===== config.mk =====
export PLATFORM = ihp-sg13g2
export DESIGN_NAME = frame_hdr_insert
export DESIGN_NICKNAME = d
export VERILOG_FILES = /design/src/rtl/frame_pkg.sv /design/src/rtl/sample_fifo.sv /design/src/rtl/frame_hdr_insert.sv
export SDC_FILE = /design/constraint.sdc
export NUM_CORES = 1
export LEC_CHECK = 0
export ABC_AREA = 1
export BUFFER_PORTS_ARGS = -buffer_cell sg13g2_buf_2
export CORE_ASPECT_RATIO = 1.25
export CORE_MARGIN = 20
export CORE_UTILIZATION = 55
export DETAILED_ROUTE_END_ITERATION = 10
export PLACE_DENSITY = 0.79
export SYNTH_ARGS = -nofsm -noshare
export SYNTH_HDL_FRONTEND = slang
export SYNTH_SLANG_ARGS = --single-unit

===== constraint.sdc =====
create_clock -name clk -period 8.4 [get_ports clk]
set_input_delay 0.84 -clock clk [delete_from_list [all_inputs] [get_ports clk]]
set_output_delay 0.84 -clock clk [all_outputs]
set_load 0.01 [all_outputs]

===== src/rtl/frame_pkg.sv =====
// Shared constants and FSM state encoding for the frame header inserter.
package frame_pkg;

    localparam logic [31:0] SYNC_WORD = 32'hA5A5_5A5A;
    localparam int          HDR_LEN   = 3;

    // The last header state's code equals the header length, so HDR2 closes the header.
    typedef enum logic [1:0] {
        ST_STREAM = 2'd0,
        ST_HDR0   = 2'd1,
        ST_HDR1   = 2'd2,
        ST_HDR2   = 2'(HDR_LEN)
    } hdr_state_e;

    function automatic logic [31:0] count_step(input logic [31:0] cnt, input logic inc);
        return cnt + {31'd0, inc};
    endfunction

endpackage


===== src/rtl/sample_fifo.sv =====
// Single-clock FIFO with registered read data (one-cycle read latency).
module sample_fifo #(
    parameter int DW = 32,
    parameter int AW = 3
) (
    input  logic          clk,
    input  logic          rst,
    input  logic          wr_en,
    input  logic [DW-1:0] wr_data,
    input  logic          rd_en,
    output logic [DW-1:0] rd_data,
    output logic          full,
    output logic          empty
);

    logic [DW-1:0] mem_r [0:(1<<AW)-1];
    logic [AW:0]   wr_ptr_r;
    logic [AW:0]   rd_ptr_r;
    logic [DW-1:0] rd_data_r;

    // Pointers carry one extra wrap bit to tell full from empty.
    always_comb begin
        empty = (wr_ptr_r == rd_ptr_r);
        full  = (wr_ptr_r[AW] != rd_ptr_r[AW]) &&
                (wr_ptr_r[AW-1:0] == rd_ptr_r[AW-1:0]);
    end

    // Storage array; contents are don't-care until written.
    always_ff @(posedge clk) begin
        if (wr_en) begin
            mem_r[wr_ptr_r[AW-1:0]] <= wr_data;
        end
    end

    // Pointer and read-data registers.
    always_ff @(posedge clk or posedge rst) begin
        if (rst) begin
            wr_ptr_r  <= '0;
            rd_ptr_r  <= '0;
            rd_data_r <= '0;
        end else begin
            if (wr_en) begin
                wr_ptr_r <= wr_ptr_r + (AW+1)'(1);
            end
            if (rd_en) begin
                rd_ptr_r  <= rd_ptr_r + (AW+1)'(1);
                rd_data_r <= mem_r[rd_ptr_r[AW-1:0]];
            end
        end
    end

    assign rd_data = rd_data_r;

endmodule


===== src/rtl/frame_hdr_insert.sv =====
// Splits the sample stream into frames, inserting a 3-word header on each
// frame-marker rising edge while incoming samples wait in a small FIFO.
module frame_hdr_insert
    import frame_pkg::*;
#(
    parameter int DW      = 32,
    parameter int FIFO_AW = 3
) (
    input  logic          clk,
    input  logic          rst,
    input  logic          ms_in,
    input  logic [DW-1:0] din,
    input  logic          din_valid,
    output logic [DW-1:0] dout,
    output logic          dout_valid,
    output logic          dout_sof,
    output logic [31:0]   frame_num,
    output logic          overflow
);

    hdr_state_e    state_r, state_nxt_s;
    logic          ms_q_r;
    logic          edge_s;
    logic [31:0]   cnt_r, snap_r, pend_snap_r, frame_num_r;
    logic          pend_r, overflow_r;
    logic          rd_en_s, wr_en_s, take_pend_s, snap_start_s;
    logic          fifo_full_s, fifo_empty_s;
    logic [DW-1:0] fifo_q_s;
    logic [DW-1:0] hdr_word_s, hdr_word_r;
    logic          hdr_sel_r, dout_valid_r, dout_sof_r;

    assign edge_s = ms_in & ~ms_q_r;

    // A full FIFO still accepts a write when a read frees a slot in the same cycle.
    assign wr_en_s = din_valid & (~fifo_full_s | rd_en_s);

    sample_fifo #(.DW(DW), .AW(FIFO_AW)) u_fifo (
        .clk     (clk),
        .rst     (rst),
        .wr_en   (wr_en_s),
        .wr_data (din),
        .rd_en   (rd_en_s),
        .rd_data (fifo_q_s),
        .full    (fifo_full_s),
        .empty   (fifo_empty_s)
    );

    // Next-state, FIFO pop and header word selection.
    always_comb begin
        state_nxt_s  = state_r;
        rd_en_s      = 1'b0;
        take_pend_s  = 1'b0;
        snap_start_s = 1'b0;
        hdr_word_s   = '0;
        case (state_r)
            ST_STREAM: begin
                if (pend_r) begin
                    state_nxt_s = ST_HDR0;
                    take_pend_s = 1'b1;
                end else begin
                    rd_en_s = ~fifo_empty_s;
                    if (edge_s) begin
                        state_nxt_s  = ST_HDR0;
                        snap_start_s = 1'b1;
                    end else begin
                        state_nxt_s = ST_STREAM;
                    end
                end
            end
            ST_HDR0: begin
                state_nxt_s = ST_HDR1;
                hdr_word_s  = DW'(SYNC_WORD);
            end
            ST_HDR1: begin
                state_nxt_s = ST_HDR2;
                hdr_word_s  = DW'(frame_num_r);
            end
            ST_HDR2: begin
                state_nxt_s = ST_STREAM;
                hdr_word_s  = DW'(snap_r);
            end
            default: begin
                state_nxt_s = ST_STREAM;
            end
        endcase
    end

    // State register and marker delay.
    always_ff @(posedge clk or posedge rst) begin
        if (rst) begin
            state_r <= ST_STREAM;
            ms_q_r  <= 1'b0;
        end else begin
            state_r <= state_nxt_s;
            ms_q_r  <= ms_in;
        end
    end

    // Sample counter, frame snapshots and the single pending-marker slot.
    always_ff @(posedge clk or posedge rst) begin
        if (rst) begin
            cnt_r       <= 32'd0;
            snap_r      <= 32'd0;
            pend_snap_r <= 32'd0;
            pend_r      <= 1'b0;
        end else begin
            if (edge_s) begin
                cnt_r <= 32'd0;
            end else begin
                cnt_r <= count_step(cnt_r, din_valid);
            end
            if (snap_start_s) begin
                snap_r <= count_step(cnt_r, din_valid);
            end else if (take_pend_s) begin
                snap_r <= pend_snap_r;
            end
            // A sample on the edge cycle still belongs to the closing frame.
            if (take_pend_s) begin
                pend_r <= 1'b0;
            end else if (edge_s && (state_r != ST_STREAM) && !pend_r) begin
                pend_r      <= 1'b1;
                pend_snap_r <= count_step(cnt_r, din_valid);
            end
        end
    end

    // Frame number advances once the HDR2 word has been issued; overflow is sticky.
    always_ff @(posedge clk or posedge rst) begin
        if (rst) begin
            frame_num_r <= 32'd0;
            overflow_r  <= 1'b0;
        end else begin
            if (state_r == ST_HDR2) begin
                frame_num_r <= frame_num_r + 32'd1;
            end
            if (din_valid && fifo_full_s && !rd_en_s) begin
                overflow_r <= 1'b1;
            end
        end
    end

    // Output qualifiers and header word, aligned with the FIFO read-data register.
    always_ff @(posedge clk or posedge rst) begin
        if (rst) begin
            hdr_sel_r    <= 1'b0;
            hdr_word_r   <= '0;
            dout_valid_r <= 1'b0;
            dout_sof_r   <= 1'b0;
        end else begin
            hdr_sel_r    <= (state_r != ST_STREAM);
            hdr_word_r   <= hdr_word_s;
            dout_valid_r <= (state_r != ST_STREAM) | rd_en_s;
            dout_sof_r   <= (state_r == ST_HDR0);
        end
    end

    // Output mux between registered header word and registered FIFO data.
    always_comb begin
        dout = fifo_q_s;
        if (hdr_sel_r) begin
            dout = hdr_word_r;
        end else begin
            dout = fifo_q_s;
        end
    end

    assign dout_valid = dout_valid_r;
    assign dout_sof   = dout_sof_r;
    assign frame_num  = frame_num_r;
    assign overflow   = overflow_r;

endmodule


===== ihp-sg13g2_excerpts/config.mk =====
# From ihp-sg13g2/config.mk (excerpt)
# A value set with ?= is a default, which the design's own settings replace.
export DONT_USE_CELLS += \
sg13g2_lgcp_1 \
sg13g2_sighold \
sg13g2_slgcp_1 \
sg13g2_dfrbp_2
export MIN_ROUTING_LAYER    ?= Metal2
export MAX_ROUTING_LAYER    ?= Metal5

===== ihp-sg13g2_excerpts/tech.lef =====
# From ihp-sg13g2/lef/sg13g2_tech.lef (excerpt)
LAYER Metal2
  TYPE ROUTING ;
  DIRECTION VERTICAL ;
  PITCH 0.48 ;
  WIDTH 0.20 ;
END Metal2
LAYER Metal3
  TYPE ROUTING ;
  DIRECTION HORIZONTAL ;
  PITCH 0.42 ;
  WIDTH 0.20 ;
END Metal3
LAYER Metal4
  TYPE ROUTING ;
  DIRECTION VERTICAL ;
  PITCH 0.48 ;
  WIDTH 0.20 ;
END Metal4
LAYER Metal5
  TYPE ROUTING ;
  DIRECTION HORIZONTAL ;
  PITCH 0.42 ;
  WIDTH 0.20 ;
END Metal5
# From ihp-sg13g2/lef/sg13g2_stdcell.lef (excerpt)
SITE CoreSite
  CLASS CORE ;
  SIZE 0.48 BY 3.78 ;
END CoreSite

===== ihp-sg13g2_excerpts/setRC.tcl =====
# From ihp-sg13g2/setRC.tcl (excerpt)
# Resistance in kohm and capacitance in pF, per um of wire. Final timing uses extracted values instead.
set_layer_rc -layer Metal2 -resistance 2.53519E-03 -capacitance 1.69121E-04
set_layer_rc -layer Metal3 -resistance 1.54329E-03 -capacitance 1.82832E-04
set_layer_rc -layer Metal4 -resistance 6.31424E-04 -capacitance 1.66454E-04
set_layer_rc -layer Metal5 -resistance 6.84051E-04 -capacitance 8.57431E-05
set_wire_rc -signal -resistance 2.07259E-03 -capacitance 1.73072E-04
set_wire_rc -clock -resistance 2.48603E-03 -capacitance 1.44812E-04

===== ihp-sg13g2_excerpts/cells.lib =====
/* Excerpt of the cell library that the flow read, with its values unchanged. It holds, for a
   selection of cell families, the type with the most total area after synthesis of run 1. It also
   covers part of the worst setup path after synthesis of run 1. Delay tables are given for some
   arcs of that path, cut to the rows and columns near its slews and loads. Other cells, attributes
   and tables are omitted. */
/* ihp-sg13g2/lib/sg13g2_stdcell_typ_1p20V_25C.lib */
library (sg13g2_stdcell_typ_1p20V_25C) {
  delay_model : table_lookup;
  capacitive_load_unit (1,pf);
  leakage_power_unit : "1pW";
  time_unit : "1ns";
  voltage_unit : "1V";
  nom_temperature : 25;
  nom_voltage : 1.2;
  operating_conditions (sg13g2_stdcell_typ_1p20V_25C) {
    process : 1;
    temperature : 25;
    voltage : 1.2;
  }
  lu_table_template (TIMING_DELAY_7x7ds1) {
    variable_1 : input_net_transition;
    variable_2 : total_output_net_capacitance;
  }
  cell (sg13g2_buf_1) {
    area : 7.2576;
    cell_leakage_power : 110.317;
    pin (X) {
      direction : "output";
      function : "A";
      max_capacitance : 0.3;
    }
    pin (A) {
      direction : "input";
      capacitance : 0.00226339;
      rise_capacitance : 0.00229273;
      fall_capacitance : 0.00223405;
    }
  }
  cell (sg13g2_buf_4) {
    area : 14.5152;
    pin (X) {
      direction : "output";
      function : "A";
      max_capacitance : 1.2;
      timing () {
        related_pin : "A";
        timing_sense : positive_unate;
        timing_type : combinational;
        cell_fall (TIMING_DELAY_7x7ds1) {
          index_1 ("0.0186, 0.0966, 0.174");
          index_2 ("0.001, 0.0936, 0.156");
          values ( \
            "0.0624446, 0.126646, 0.162059", \
            "0.0998451, 0.165055, 0.200625", \
            "0.124525, 0.191821, 0.227359" \
          );
        }
      }
    }
    pin (A) {
      direction : "input";
      capacitance : 0.00370215;
      rise_capacitance : 0.0038592;
      fall_capacitance : 0.00354511;
    }
  }
  cell (sg13g2_dfrbpq_1) {
    area : 48.9888;
    cell_leakage_power : 510.516;
    pin (Q) {
      direction : "output";
      function : "IQ";
      max_capacitance : 0.3;
    }
    pin (CLK) {
      direction : "input";
      capacitance : 0.00276968;
      rise_capacitance : 0.00296935;
      fall_capacitance : 0.00253673;
    }
    pin (D) {
      direction : "input";
      capacitance : 0.00141962;
      rise_capacitance : 0.00140953;
      fall_capacitance : 0.00142972;
    }
    pin (RESET_B) {
      direction : "input";
      capacitance : 0.00508666;
      rise_capacitance : 0.00509659;
      fall_capacitance : 0.00507838;
    }
    ff (IQ,IQN) {
      clear : "RESET_B'";
      clocked_on : "CLK";
      next_state : "D";
    }
  }
  cell (sg13g2_nand2_1) {
    area : 7.2576;
    cell_leakage_power : 81.2456;
    pin (Y) {
      direction : "output";
      function : "!(A*B)";
      max_capacitance : 0.3;
    }
    pin (A) {
      direction : "input";
      capacitance : 0.00288593;
      rise_capacitance : 0.00292764;
      fall_capacitance : 0.00284422;
    }
    pin (B) {
      direction : "input";
      capacitance : 0.00297812;
      rise_capacitance : 0.00309603;
      fall_capacitance : 0.0028602;
    }
  }
  cell (sg13g2_nand2_2) {
    area : 10.8864;
    pin (Y) {
      direction : "output";
      function : "!(A*B)";
      max_capacitance : 0.6;
      timing () {
        related_pin : "A";
        timing_sense : negative_unate;
        timing_type : combinational;
        cell_rise (TIMING_DELAY_7x7ds1) {
          index_1 ("0.0186, 0.0966, 0.174");
          index_2 ("0.001, 0.0468, 0.078");
          values ( \
            "0.0204448, 0.0866931, 0.130066", \
            "0.0389719, 0.129352, 0.17423", \
            "0.0479238, 0.162963, 0.213153" \
          );
        }
      }
    }
    pin (A) {
      direction : "input";
      capacitance : 0.00559162;
      rise_capacitance : 0.00568422;
      fall_capacitance : 0.00549903;
    }
    pin (B) {
      direction : "input";
      capacitance : 0.00571313;
      rise_capacitance : 0.00595231;
      fall_capacitance : 0.00547395;
    }
  }
  cell (sg13g2_nand3_1) {
    area : 9.072;
    pin (Y) {
      direction : "output";
      function : "!(A*B*C)";
      max_capacitance : 0.3;
      timing () {
        related_pin : "A";
        timing_sense : negative_unate;
        timing_type : combinational;
        cell_fall (TIMING_DELAY_7x7ds1) {
          index_1 ("0.0186, 0.0966, 0.174");
          index_2 ("0.001, 0.0234");
          values ( \
            "0.0439296, 0.180243", \
            "0.0694206, 0.217081", \
            "0.0856332, 0.252329" \
          );
        }
      }
    }
    pin (A) {
      direction : "input";
      capacitance : 0.00287977;
      rise_capacitance : 0.00291574;
      fall_capacitance : 0.0028438;
    }
    pin (B) {
      direction : "input";
      capacitance : 0.00300949;
      rise_capacitance : 0.00311491;
      fall_capacitance : 0.00290407;
    }
    pin (C) {
      direction : "input";
      capacitance : 0.00297917;
      rise_capacitance : 0.00310025;
      fall_capacitance : 0.00285809;
    }
  }
  cell (sg13g2_nor3_2) {
    area : 16.3296;
    pin (Y) {
      direction : "output";
      function : "!(A+B+C)";
      max_capacitance : 0.6;
      timing () {
        related_pin : "C";
        timing_sense : negative_unate;
        timing_type : combinational;
        cell_rise (TIMING_DELAY_7x7ds1) {
          index_1 ("0.0186, 0.0966, 0.174, 0.3294");
          index_2 ("0.001, 0.0468");
          values ( \
            "0.0462979, 0.253526", \
            "0.0695274, 0.282839", \
            "0.0837911, 0.313448", \
            "0.103388, 0.372808" \
          );
        }
      }
    }
    pin (A) {
      direction : "input";
      capacitance : 0.00575969;
      rise_capacitance : 0.00569391;
      fall_capacitance : 0.00582547;
    }
    pin (B) {
      direction : "input";
      capacitance : 0.0057518;
      rise_capacitance : 0.00575015;
      fall_capacitance : 0.00575344;
    }
    pin (C) {
      direction : "input";
      capacitance : 0.00557185;
      rise_capacitance : 0.00574315;
      fall_capacitance : 0.00540054;
    }
  }
  cell (sg13g2_o21ai_1) {
    area : 9.072;
    cell_leakage_power : 126.64;
    pin (Y) {
      direction : "output";
      function : "!((A1+A2)*B1)";
      max_capacitance : 0.3;
    }
    pin (A1) {
      direction : "input";
      capacitance : 0.00337155;
      rise_capacitance : 0.00346418;
      fall_capacitance : 0.00327892;
    }
    pin (A2) {
      direction : "input";
      capacitance : 0.0033406;
      rise_capacitance : 0.00352754;
      fall_capacitance : 0.00315366;
    }
    pin (B1) {
      direction : "input";
      capacitance : 0.00320963;
      rise_capacitance : 0.00329962;
      fall_capacitance : 0.00311964;
    }
  }
}

* After elaboration in Yosys (flattened, before gate mapping)
Memory sizes are Yosys's and may differ from the RTL's. A register that Yosys moved wholly into a read port is not among the register bits.
Cells that the tools add are included.
** Word-level totals
- Input bits :: 36
- Flip-flop bits (word level) :: 176
- Memories kept :: 1
- Word-level logic and storage cells :: 64
- Memory bits (writable) :: 256
- Output and inout port bits :: 67
** Memory list
- u_fifo.mem_r :: words 8, width 32, rd ports 1, clocked after memory_dff 1, write ports 1, RTL line sample_fifo.sv:16 : logic [DW-1:0] mem_r [0:(1<<AW)-1];
** Operators by class
- Eq/ne operators :: 6
- Bitwise logic cells :: 8
- Multiplexer cells :: 19
- Reduce and logical (&&, ||, !) cells :: 12
- $add $sub $neg :: 4
** Operators by type and width (number)
- 32-bit two-way mux :: 4
- 32-bit one-hot mux with 3 select lines :: 1
- 32-bit by 1-bit adder with 32-bit output :: 1
- 32-bit by 1-bit adder with 32-bit output, second input constant :: 1
- 1-bit two-way mux :: 13
- 4-bit by 1-bit adder with 4-bit output, second input constant :: 2
- 2-bit one-hot mux with 4 select lines :: 1
- 2-bit nonzero test :: 3
- 1-bit logical AND :: 5
- 2-bit == test, second input constant :: 2
- 4-bit == test :: 1
- 1-bit inverter :: 4
- 3-bit == test :: 1
- 1-bit bitwise AND :: 2
- 2-bit by 1-bit == test with 1-bit output, second input constant :: 1
- 1-bit logical NOT :: 2
- 2-bit logical NOT :: 1
- 1-bit bitwise OR :: 2
- 2-bit AND reduction :: 1
- 1-bit != test :: 1

* Logic depth before layout (Yosys ltp)
Gate-level depths: netlist of run 1.
- Word-level depth :: 8
- Mapped depth :: 20
- Depth with buffers taken out :: 18

* Modules after synthesis
From an unflattened synthesis of run 1, not the netlist that was laid out.
** Unflattened totals
- Cell total of the unflattened synthesis :: 2379
- Area total of the unflattened synthesis :: 40032.7 um^2
** By module, submodules not included
- sample_fifo :: area an instance 26229.0 um^2, cells each 1598, instances 1, sequential area each 14500.7 um^2
- frame_hdr_insert :: area an instance 13803.8 um^2, cells each 781, instances 1, sequential area each 8230.1 um^2

* Worst setup path after synthesis of run 1
OpenSTA, ideal clock, no wires.
- Kind :: input -> register
- Start point :: input din_valid
- End point :: register snap_r[30]
- Buffers on the path :: 3
- Required time :: 8283 ps
- Setup slack :: 5472 ps
- Arrival time :: 2810 ps
- Cell stages on the path :: 19
- Setup time :: 117 ps
- Cell sequence :: buf_8 nand3_1 buf_4 nor3_2 nand4_1 nor3_2 nand4_1 nor3_2 nand4_1 nor3_2 nand4_1 buf_4 nor3_2 nand4_1 nand2_2 nand2_2 nand2_2 nand2_2 nand2_2
** On the way
- Word-level cells in the longest chain between the ends :: 2
** RTL lines
- from (decl) :: RTL line frame_hdr_insert.sv:13 : input logic din_valid,
- 32-bit by 1-bit adder with 32-bit output :: RTL line frame_pkg.sv:16 : return cnt + {31'd0, inc};
- 32-bit two-way mux :: RTL line frame_hdr_insert.sv:112 : if (snap_start_s) begin
- to (signal assigned) :: RTL line frame_hdr_insert.sv:113 : snap_r <= count_step(cnt_r, din_valid);
- to (signal assigned) :: RTL line frame_hdr_insert.sv:115 : snap_r <= pend_snap_r;
- to (decl) :: RTL line frame_hdr_insert.sv:24 : logic [31:0] cnt_r, snap_r, pend_snap_r, frame_num_r;
No other way between the ends.
A chain may end at the register's enable or synchronous reset.

* Worst setup path after layout of run 1
Ends and elaborated chain as after synthesis.

* Cells and area after synthesis of run 1, for the excerpt's cell types
** Instances and area
- dfrbpq_1 :: number 464, total area 22730.8 um^2
- o21ai_1 :: number 395, total area 3583.4 um^2
- nand2_1 :: number 376, total area 2728.9 um^2
- buf_1 :: number 158, total area 1146.7 um^2
- nand3_1 :: number 68, total area 616.9 um^2
- nor3_2 :: number 12, total area 196.0 um^2
- nand2_2 :: number 6, total area 65.3 um^2
- buf_4 :: number 3, total area 43.5 um^2
- other types (19) :: number 714, total area 6637.9 um^2
- all cells :: number 2196, total area 37749.4 um^2

* Worst setup path after synthesis of run 1, arc by arc
OpenSTA, ideal clock, no wires.
** Start of the path
- Kind :: input -> register
- Arrival at the input port :: 0.8400 ns
** Arcs
- buf_8 :: timing arc A->X, transitions rise->rise, input slew 0.0000 ns, load capacitance 0.0177 pF, arc delay 0.0534 ns
- nand3_1 :: timing arc A->Y, transitions rise->fall, input slew 0.0215 ns, load capacitance 0.0036 pF, arc delay 0.0604 ns
- buf_4 :: timing arc A->X, transitions fall->fall, input slew 0.0581 ns, load capacitance 0.0133 pF, arc delay 0.0900 ns
- nor3_2 :: timing arc C->Y, transitions fall->rise, input slew 0.0267 ns, load capacitance 0.0141 pF, arc delay 0.1082 ns
- nand4_1 :: timing arc A->Y, transitions rise->fall, input slew 0.1240 ns, load capacitance 0.0105 pF, arc delay 0.1707 ns
- nor3_2 :: timing arc C->Y, transitions fall->rise, input slew 0.1604 ns, load capacitance 0.0141 pF, arc delay 0.1462 ns
- nand4_1 :: timing arc A->Y, transitions rise->fall, input slew 0.1411 ns, load capacitance 0.0105 pF, arc delay 0.1762 ns
- nor3_2 :: timing arc C->Y, transitions fall->rise, input slew 0.1629 ns, load capacitance 0.0141 pF, arc delay 0.1469 ns
- nand4_1 :: timing arc A->Y, transitions rise->fall, input slew 0.1414 ns, load capacitance 0.0105 pF, arc delay 0.1763 ns
- nor3_2 :: timing arc C->Y, transitions fall->rise, input slew 0.1630 ns, load capacitance 0.0111 pF, arc delay 0.1320 ns
- nand4_1 :: timing arc A->Y, transitions rise->fall, input slew 0.1245 ns, load capacitance 0.0036 pF, arc delay 0.1117 ns
- buf_4 :: timing arc A->X, transitions fall->fall, input slew 0.0925 ns, load capacitance 0.0130 pF, arc delay 0.1063 ns
- nor3_2 :: timing arc C->Y, transitions fall->rise, input slew 0.0276 ns, load capacitance 0.0118 pF, arc delay 0.0978 ns
- nand4_1 :: timing arc A->Y, transitions rise->fall, input slew 0.1098 ns, load capacitance 0.0114 pF, arc delay 0.1737 ns
- nand2_2 :: timing arc A->Y, transitions fall->rise, input slew 0.1672 ns, load capacitance 0.0057 pF, arc delay 0.0587 ns
- nand2_2 :: timing arc A->Y, transitions rise->fall, input slew 0.0482 ns, load capacitance 0.0114 pF, arc delay 0.0603 ns
- nand2_2 :: timing arc A->Y, transitions fall->rise, input slew 0.0506 ns, load capacitance 0.0057 pF, arc delay 0.0358 ns
- nand2_2 :: timing arc A->Y, transitions rise->fall, input slew 0.0290 ns, load capacitance 0.0055 pF, arc delay 0.0407 ns
- nand2_2 :: timing arc A->Y, transitions fall->rise, input slew 0.0355 ns, load capacitance 0.0014 pF, arc delay 0.0251 ns
** End of the path
- Arrival time :: 2.8105 ns
- Required time :: 8.2827 ns
- Setup slack :: 5.4722 ns

==> results of run 1 <==
==> layout by cell type (no fill, tap or decap), types with 12 or more instances in the layout <==
cell type	n
nor3_2	12
buf_2	102
nand2_1	376
a22oi_1	27
nand2b_1	65
mux2_1	27
buf_16	81
a221oi_1	36
nor2_1	108
nor2b_1	16
o21ai_1	395
xnor2_1	44
nand4_1	12
inv_1	173
tiehi	256
buf_1	218
a21oi_1	122
a21o_1	45
nand3_1	68
nor3_1	14
dfrbpq_1	464
==> kinds of logic (layout without fill, tap and decap cells) <==
logic type	Yosys count	after routing
and+or+nand+nor	689	689
xor gates and xnor gates	52	52
buffers and inverters	338	574
other	1	256
AOI/OAI and AO/OA	625	625
DFF	464	464
muxes	27	27
==> metal layers <==
layer / share of wire, % / global-route usage (%) / vias up
Metal1: - / - / 8400
Metal2: 54 / 27.96 / 7939
Metal3: 40 / 14.72 / 622
Metal4: 6.6 / 0.9641 / 0
Metal5: 0 / 0 / -
==> power by group <==
part	internal, mW	switching, mW
clock	1.40	0.665
sequential	4.21	0.295
combinational	0.692	1.19
total	6.30	2.15
==> through the flow <==
stage | utilization [%] | setup WS (ns) | instances
3_5_place_dp | 60.86 | 4.994 | 2606
2_1_floorplan | - | 3.828 | 2451
4_1_cts | 66.33 | 5.338 | 2687
6_report | 66.33 | 5.257 | 2687
5_1_grt | 66.33 | 5.050 | 2687
3_3_place_gp | 60.86 | 5.126 | 2606
==> worst max-delay path, delay by kind of cell <==
kind	cells	cell delay, ns
and+or+nand+nor	16	2.39
buffers and inverters	1	0.09
==> layout make-up <==
cell class,count,area [um2]
multi-input cells,1393,12830
inverters,173,941.7
tie cells,256,1858
clock buffers,81,3674
repair buffers,320,2508
fillers,3045,22610
flip-flops and latches,464,22730
==> flip-flops by register name (all words and copies together) (netlist names) <==
| register | flops |
|---|---|
| frame_num | 32 |
| overflow | 1 |
| u_fifo.rd_data | 32 |
| dout_sof | 1 |
| hdr_word_r | 32 |
| cnt_r | 32 |
| pend_snap_r | 32 |
| u_fifo.wr_ptr_r | 4 |
| hdr_sel_r | 1 |
| u_fifo.rd_ptr_r | 4 |
| dout_valid | 1 |
| state_r | 2 |
| pend_r | 1 |
| snap_r | 32 |
| ms_q_r | 1 |
| u_fifo.mem_r | 256 |
==> cells in the mapped netlist <==
library cell and n:
tiehi 1, nand2_2 6, nor2b_1 16, nand3_1 68
buf_4 3, inv_1 173, nor3_1 14, buf_2 3
a21oi_1 122, nor3_2 12, a22oi_1 27, a221oi_1 36
and2_1 4, buf_1 158, buf_8 1, nor4_1 6
nand2_1 376, xor2_1 8, mux2_1 27, nor2_2 2
xnor2_1 44, dfrbpq_1 464, o21ai_1 395, nand2b_1 65
nand4_1 12, a21o_1 45, nor2_1 108
==> final timing paths <==
kind                                                  to  slack [ns]  depth (start not counted)
setup / recovery                  snap_r[30]$_DFFE_PP0P_        5.26                         17
hold / removal             u_fifo.mem_r[5][25]$_DFFE_PP_        0.29                          2
setup reg to reg           u_fifo.mem_r[6][22]$_DFFE_PP_        5.66                         13
hold reg to reg            u_fifo.mem_r[5][25]$_DFFE_PP_        0.29                          2
max in group asynchronous          snap_r[2]$_DFFE_PP0P_        5.95                          8
min in group asynchronous            cnt_r[28]$_DFF_PP0_        0.87                          2
==> impl_metrics.yaml, run 1 <==
min_path:
  hp-start: "u_fifo.mem_r[5][25]$_DFFE_PP_"
  min_path_type: "reg -> reg"
timing:
  fmax_ghz: 0.3182
  rsz0062_at_grt: "false"
  post-route-period-util_pct: 37.41
  fin_hold_ws_ns: 0.2864
  max-slew-margin-rel_pct: 80.97
  setup_viol: 0
  tightest_slew_ns: 0.4772
  fanout_violations: 1
  period_minus_slack_ns: 3.143
  final.setup.tns_ns: 0
  drv_slew: 0
  fin_worst_skew_ns: 0.01414
  hold_viol_final: 0
synth:
  synth.cell_area_um2: 37750
  synthMuxAreaShare_pct: 1.298
  synth_top_area_share_pct: 60.22
  syn_inst: 2196
  yosysTopAreaCell: "dfrbpq_1"
  synthTopCellsByArea: "dfrbpq_1 (60%), o21ai_1 (9.5%), nand2_1 (7.2%), buf_1 (3.0%), a21oi_1 (2.9%)"
  yosys.area_share.xor_xnor_pct: 1.999
  yosys.area_share.simple_pct: 14.59
  synth_comb_area_leader: "compound AO/OA/AOI/OAI gates"
  seq_area_frac_synth_pct: 60.22
  synth_compound_area_share_pct: 16.10
  ys_seq_elements: 464
  yosys_warnings: 1
  synth_cell_type_count: 27
  synth_area_per_cell_um2: 17.19
route:
  drc_errors: 0
  metal3WireLength_mm: 29.62
  drtAntennaViolNets: 0
  wl_metal4_mm: 4.957
  drtIter0Drc: 1126
  drtPass1Iterations: 5
  wl_per_cell_um: 27.78
  via_count: 16961
  drt-metal2-wl_mm: 40.07
  routed_wl_mm: 74.64
  vias_per_cell: 6.312
die:
  die_h_um: 332.9
  dieArea_um2: 91330
  core_area_um2: 67150
  ioPinCount: 103
  start_util_pct: 56.21
  die_w_um: 274.3
  row_count: 76
  n_tap_cell: 0
global_routing:
  gr-usage-all-layers_pct: 10.53
  grt_first_pass_wirelength_mm: 116.0
  grt_pass1_vias: 16577
  antenna_found_initial: 0
  grt_max_degree: 17
  overflow: 0
placement:
  io_buffer_count: 102
  gp_congestion: 0.5070
  place_area_um2: 40870
  dp_hpwl_mm: 55.07
power:
  p_leak_nw: 1730
  irDropWorstVdd_v: 0.006078
  power.total_mw: 8.450
  power_density_nw_per_um2: 189.7
worst_setup_path:
  worstPathCellList: "buf_2 -> nand3_1 -> nor3_2 -> nand4_1 -> nor3_2 -> nand4_1 -> nor3_2 -> nand4_1 -> nor3_2 -> nand4_1 -> nor3_2 -> nand4_1 -> nand2_2 -> nand2_2 -> nand2_2 -> nand2_2 -> nand2_2"
  worstReg2RegStart: "state_r[0]$_DFF_PP0_"
  endpoint_kind: "flip-flop"
  arrival_ns: 3.33
  startpoint_type: "input pin"
  cp-startpoint: "din_valid"
  path_class: "in -> reg"
  max_stage_delay_ns: 0.23
  slowest_stage: "nand4_1"
  cp_max_fo: 5
  crit_required_ns: 8.59
clocking:
  postCtsSetupBuffers: 0
  cts_tree: "done"
  clk_transition_reported_paths_ns: 0.02
  cts.sinks: 464
  cts_made_buffers: 75
  cts_resized: 0
  clk_path_buf_depth: 3
  cts-root-buf: "buf_16"
  htree_levels: 4
  clock_latency_ns: 0.32
  hold_buffers: 0
layout:
  areaGrowthSynthToFinish_pct: 17.99
  design_area_um2: 44540
  antennaDiodeCount: 0
  final_nets: 2719
  drive_above_1_share_pct: 7.555
status:
  status: "finished with violations"
  violations: "max-fanout violations"
flow_run:
  max_cap_viol_count: 0
(Power assumes the default switching activity.)
==> inputs of run 2 (changes only) <==
Settings changed: ABC_AREA 1 to 0, CORE_UTILIZATION 55 to 54, PLACE_DENSITY 0.79 to 0.81.
Clock period 8.4 ns to 2.65 ns, I/O delays scaled along.
==> run 2 against run 1 <==
The flow still finishes with violations (max-fanout violations). Critical path depth fell by 10. Largest power group unchanged. Sequential cell count unchanged. Register-to-register slack got worse by 5.1 ns. Synthesized cell count is 26% lower. Final cell count shrank 23%. First-iteration DRC count shrank 35%. Critical path type is now reg -> reg. Area after synthesis up 1.9%. Utilization down 3.5 points. Sequential share of layout area rose by 0.40 points. Critical endpoint is now u_fifo.mem_r[3][12]$_DFFE_PP_. Setup slack worse by 4.7 ns.
==> impl_metrics.yaml, run 2 <==
power:
  seq_power_share_pct: 53.3
  pwr-share-clk_pct: 23.6
  p_int_mw: 21.64
  swShare_pct: 21.76
  p_comb_share_pct: 23.1
  power_density_nw_per_um2: 626.0
  power_switching_mw: 6.020
  power.total_mw: 27.67
  p_leak_nw: 1987
  irDropWorstVdd_v: 0.008199
placement:
  gp_congestion: 0.4740
  io_buffer_count: 102
  dpl_worst_slack_ns: 0.6145
  dp_hpwl_mm: 50.58
  dp_cells: 1986
layout:
  final_nets: 2099
  fillCellCount: 3122
  regArea_um2: 22730
  drive_above_1_share_pct: 10.21
  largest_register_ffs: 256
  multi_input_area_um2: 13620
  final_common_cell: "dfrbpq_1"
  areaGrowthSynthToFinish_pct: 14.86
  layout_common_cells: "dfrbpq_1 (464), mux2_1 (288), tiehi (256), buf_1 (158), nor2_1 (115)"
  stdcell_count: 2067
  antennaDiodeCount: 0
die:
  dieArea_um2: 94340
  start_util_pct: 54.70
  core_area_um2: 70340
  die_h_um: 338.4
  row_count: 78
  die_w_um: 278.7
  ioPinCount: 103
  n_tap_cell: 0
global_routing:
  overflow: 0
  gr-usage-all-layers_pct: 9.315
  grt_max_degree: 17
  antenna_found_initial: 0
  grt_pass1_vias: 13823
  grt_first_pass_wirelength_mm: 102.9
route:
  vias_per_cell: 6.385
  drc_errors: 0
  wl_per_cell_um: 32.83
  drtAntennaViolNets: 0
  via_count: 13198
  drtIter0Drc: 734
  routed_wl_mm: 67.86
  drtPass1Iterations: 5
worst_setup_path:
  r2r_cells: 7
  reg2reg_slack_ns: 0.58
  startpoint_type: "flip-flop"
  cp_max_fo: 8
  worstPathCellList: "xor2_1 -> nor3_2 -> a21oi_2 -> buf_1 -> nand4_1 -> buf_2 -> mux2_1"
  r2r_end: "u_fifo.mem_r[3][12]$_DFFE_PP_"
  slowest_stage: "nand4_1"
  endpoint_kind: "flip-flop"
  path_class: "reg -> reg"
  arrival_ns: 2.26
  crit_required_ns: 2.84
  max_stage_delay_ns: 0.59
  worstReg2RegStart: "u_fifo.rd_ptr_r[0]$_DFFE_PP0P_"
synth:
  synthTopCellsByArea: "dfrbpq_1 (59%), mux2_1 (14%), mux4_1 (6.3%), a21oi_1 (2.5%), nor2_1 (2.2%)"
  seq_area_frac_synth_pct: 59.08
  synth.most_common_cell: "dfrbpq_1"
  yosysTopAreaCell: "dfrbpq_1"
  synth.cell_area_um2: 38470
  syn_inst: 1636
  synth_top_area_share_pct: 59.08
  synth.top_cells.by_count: "dfrbpq_1 (464), mux2_1 (288), nor2_1 (115)"
  ys.flop_type: "dfrbpq_1"
  synth_cell_type_count: 34
  yosys_warnings: 1
  ys_seq_elements: 464
  synth_area_per_cell_um2: 23.52
clocking:
  clk_transition_reported_paths_ns: 0.02
  cts_resized: 0
  htree_levels: 4
  clk_path_buf_depth: 3
  hold_buffers: 0
  postCtsSetupBuffers: 0
  cts_made_buffers: 75
  cts.sinks: 464
  clock_latency_ns: 0.32
  cts_tree: "done"
  cts-root-buf: "buf_16"
timing:
  rsz0062_at_grt: "false"
  setup_viol: 0
  post-route-period-util_pct: 78.04
  final.setup.tns_ns: 0
  drv_slew: 0
  fmax_ghz: 0.4836
  tightest_slew_ns: 0.7370
  period_minus_slack_ns: 2.068
  fin_hold_ws_ns: 0.06144
  fin_worst_skew_ns: 0.01522
  hold_viol_final: 0
  worst_slack_ns: 0.5820
  max-slew-margin-rel_pct: 70.61
  fanout_violations: 1
status:
  violations: "max-fanout violations"
  status: "finished with violations"
min_path:
  whs_endpoint: "ms_q_r$_DFF_PP0_"
  min_path_cells: 1
  hp-start: "ms_in"
  min_path_type: "in -> reg"
flow_run:
  max_cap_viol_count: 0
run 2: how the worst max path moves through the flow:
| stage | startpoint | endpoint | slack (ns) | cells after the start |
|---|---|---|---|---|
| after floorplan | rst | cnt_r[0]$_DFF_PP0_ | 0.39 | 1 |
| after global placement | u_fifo.rd_ptr_r[0]$_DFFE_PP0P_ | u_fifo.mem_r[3][16]$_DFFE_PP_ | 0.66 | 7 |
| after detailed placement | u_fifo.rd_ptr_r[0]$_DFFE_PP0P_ | u_fifo.mem_r[3][12]$_DFFE_PP_ | 0.61 | 7 |
| after CTS | u_fifo.rd_ptr_r[0]$_DFFE_PP0P_ | u_fifo.mem_r[3][12]$_DFFE_PP_ | 0.61 | 7 |
| after global routing | u_fifo.rd_ptr_r[0]$_DFFE_PP0P_ | u_fifo.mem_r[3][17]$_DFFE_PP_ | 0.42 | 7 |
| final | u_fifo.rd_ptr_r[0]$_DFFE_PP0P_ | u_fifo.mem_r[3][12]$_DFFE_PP_ | 0.58 | 7 |
run 2: cell families (layout without fill, tap and decap cells):
logic type | after synthesis | in the layout | synth area share (%)
AO/OA/AOI/OAI | 199 | 199 | 4.874
XOR/XNOR | 77 | 77 | 2.905
buffers and inverters | 201 | 377 | 5.494
flip-flops | 464 | 464 | 59.08
multiplexers | 352 | 352 | 19.92
other | 1 | 256 | 0.01886
AND/OR/NAND/NOR | 342 | 342 | 7.706
run 2: worst max-delay path: cells and delay by family, from the launching register on:
| family | cells | cell delay (ns) |
|---|---|---|
| and+or+nand+nor | 2 | 0.68 |
| buffers and inverters | 2 | 0.47 |
| DFF | 1 | 0.28 |
| xor gates and xnor gates | 1 | 0.19 |
| muxes | 1 | 0.17 |
| AOI/OAI and AO/OA | 1 | 0.16 |
run 2: layer usage:
metal	track usage, %	routed length, um
Metal5	0	6
Metal3	13.23	26740
Metal4	0.1608	2206
Metal2	25.00	38910
run 2: final cells by class:
type / count / area share [%]
Timing Repair Buffer: 269 / 4.874
Tie cell: 256 / 4.204
Inverter: 27 / 0.3449
Clock buffer: 81 / 8.314
Sequential cell: 464 / 51.44
Multi-Input combinational cell: 970 / 30.83
run 2: power groups by stage:
stage | logic (mW) | registers [mW] | clock network [mW]
6_report | 6.39 | 14.7 | 6.53
5_1_grt | 6.92 | 15.0 | 6.79
4_1_cts | 6.40 | 14.8 | 6.55
3_5_place_dp | 6.32 | 14.8 | 0
3_3_place_gp | 6.14 | 14.7 | 0
2_1_floorplan | 5.27 | 14.3 | 0
run 2: per-stage QoR:
stage | utilization, % | area (um2)
floorplan | - | 40330
global placement | 57.60 | 40520
detailed placement | 57.60 | 40520
CTS | 62.83 | 44190
global route | 62.83 | 44190
finish | 62.83 | 44190
==> inputs of run 3 (changes only) <==
Clock period 2.65 ns to 1.8 ns, I/O delays scaled along.
==> run 3 against run 2 <==
The flow still finishes with violations (max-fanout violations). Critical endpoint is now u_fifo.rd_data[25]$_DFFE_PP0P_. Clock skew decreased by 0.0076 ns. Die area did not move. Register-to-register slack worse by 0.45 ns. Sequential share of layout area fell by 0.59 points. Maximum frequency increased by 24%. Global-route usage is essentially flat. Via count increased by 1.4%. Sequential cell count stayed put. Combinational power increased by 50%. Wire length fell by 0.41%.
==> impl_metrics.yaml, run 3 (synthesis gave the netlist of run 2 again) <==
timing:
  period_minus_slack_ns: 1.669
  hold_viol_final: 0
  fin_worst_skew_ns: 0.007573
  tightest_slew_ns: 0.5275
  final.setup.tns_ns: 0
  worst_slack_ns: 0.1306
  rsz0062_at_grt: "false"
  post-route-period-util_pct: 92.74
  fanout_violations: 1
  setup_viol: 0
  drv_slew: 0
  max-slew-margin-rel_pct: 78.96
  fmax_ghz: 0.5990
placement:
  dpl_worst_slack_ns: 0.1304
  dp_cells: 2019
  io_buffer_count: 102
  dp_hpwl_mm: 50.20
  place_area_um2: 40980
  gp_congestion: 0.4729
worst_setup_path:
  crit_path_frequent_cell: "buf_1"
  startpoint_type: "flip-flop"
  slowest_stage: "buf_1"
  endpoint_kind: "flip-flop"
  worstPathCellList: "buf_1 -> buf_1 -> mux4_1 -> nor2b_1 -> a21oi_1 -> o21ai_1"
  path_class: "reg -> reg"
  arrival_ns: 1.86
  cp_max_fo: 8
  crit_required_ns: 1.99
  max_stage_delay_ns: 0.41
route:
  vias_per_cell: 6.363
  drtPass1Iterations: 4
  wl_metal4_mm: 2.195
  wl_per_cell_um: 32.12
  drc_errors: 0
  drt-metal2-wl_mm: 38.51
  drtIter0Drc: 774
  routed_wl_mm: 67.58
  metal3WireLength_mm: 26.87
  via_count: 13387
  drtAntennaViolNets: 0
die:
  row_count: 78
  ioPinCount: 103
  dieArea_um2: 94340
  start_util_pct: 54.70
  die_h_um: 338.4
  n_tap_cell: 0
  core_area_um2: 70340
  die_w_um: 278.7
layout:
  antennaDiodeCount: 0
  stdcell_count: 2104
  design_area_um2: 44710
  areaGrowthSynthToFinish_pct: 16.19
  layout_common_cells: "dfrbpq_1 (464), mux2_1 (288), tiehi (256), buf_1 (165), buf_2 (122)"
  final_nets: 2136
  final_common_cell: "dfrbpq_1"
  drive_above_1_share_pct: 11.41
  largest_register_ffs: 256
  fillCellCount: 3077
global_routing:
  grt_max_degree: 17
  gr-usage-all-layers_pct: 9.346
  grt_first_pass_wirelength_mm: 103.9
  grt_pass1_vias: 13979
  overflow: 0
  antenna_found_initial: 1
clocking:
  cts_made_buffers: 75
  clock_latency_ns: 0.32
  cts_tree: "done"
  htree_levels: 4
  clk_transition_reported_paths_ns: 0.02
  cts.sinks: 464
  cts-root-buf: "buf_16"
  clk_path_buf_depth: 3
  cts_resized: 0
status:
  violations: "max-fanout violations"
  status: "finished with violations"
min_path:
  min_path_type: "in -> reg"
power:
  p_leak_nw: 1973
  irDropWorstVdd_v: 0.01349
  power_density_nw_per_um2: 914.7
flow_run:
  max_cap_viol_count: 0
[run 3: path summary, 6_finish.rpt]
kind / startpoint / endpoint / slack (ns) / depth (start not counted)
min reg2reg: u_fifo.rd_data[24]$_DFFE_PP0P_ / u_fifo.rd_data[24]$_DFFE_PP0P_ / 0.28 / 2
max: u_fifo.rd_ptr_r[0]$_DFFE_PP0P_ / u_fifo.rd_data[25]$_DFFE_PP0P_ / 0.13 / 6
min in group asynchronous: rst / cnt_r[12]$_DFF_PP0_ / 0.24 / 3
max in group asynchronous: rst / hdr_word_r[20]$_DFF_PP0_ / 1.04 / 5
max reg2reg: u_fifo.rd_ptr_r[0]$_DFFE_PP0P_ / u_fifo.rd_data[25]$_DFFE_PP0P_ / 0.13 / 6
min: din[18] / u_fifo.mem_r[2][18]$_DFFE_PP_ / 0.11 / 2
[run 3: cell type report]
class,instances,area [um2],area share (%)
sequential,464,22730,50.85
multi-input combinational,970,13620,30.47
clock buffer,81,3674,8.219
timing repair buffer,306,2664,5.958
tie,256,1858,4.156
inverter,27,156.0,0.3490
[run 3: critical path, delay by kind of cell, from the launching register on]
family | cells | cell delay [ns]
buf+inv | 2 | 0.73
flops | 1 | 0.26
simple gates | 1 | 0.09
mux | 1 | 0.34
compound gates | 2 | 0.13
[run 3: report_power, final]
| group | total, mW | switching [mW] | internal [mW] |
|---|---|---|---|
| Combinational | 9.59 | 4.13 | 5.46 |
| Sequential | 21.7 | 1.66 | 20.0 |
| Clock | 9.64 | 3.11 | 6.53 |
| Total | 40.9 | 8.90 | 32.0 |
[run 3: per-stage QoR]
step / util, % / hold WS, ns / power (mW)
floorplan: - / 0.2122 / 28.75
global placement: 58.26 / 0.2728 / 30.85
detailed placement: 58.26 / 0.2770 / 31.24
CTS: 63.50 / 0.07461 / 40.98
global route: 63.56 / 0.08015 / 42.46
finish: 63.56 / 0.1133 / 40.89
[run 3: what timing repair did]
action                                  in CTS  in global routing
endpoints found under the setup margin       0                  2
hold buffers                                 1                  0
setup buffers                                0                  3
endpoints found under the hold margin        1                  0
[run 3: per-layer routing]
layer   global-route usage [%]  vias to the layer above  share of wire [%]
Metal5                       0                        -             0.0089
Metal4                  0.2054                        2                3.2
Metal3                   13.52                      282                 40
Metal2                   24.73                     6301                 57
Metal1                       -                     6802                  -
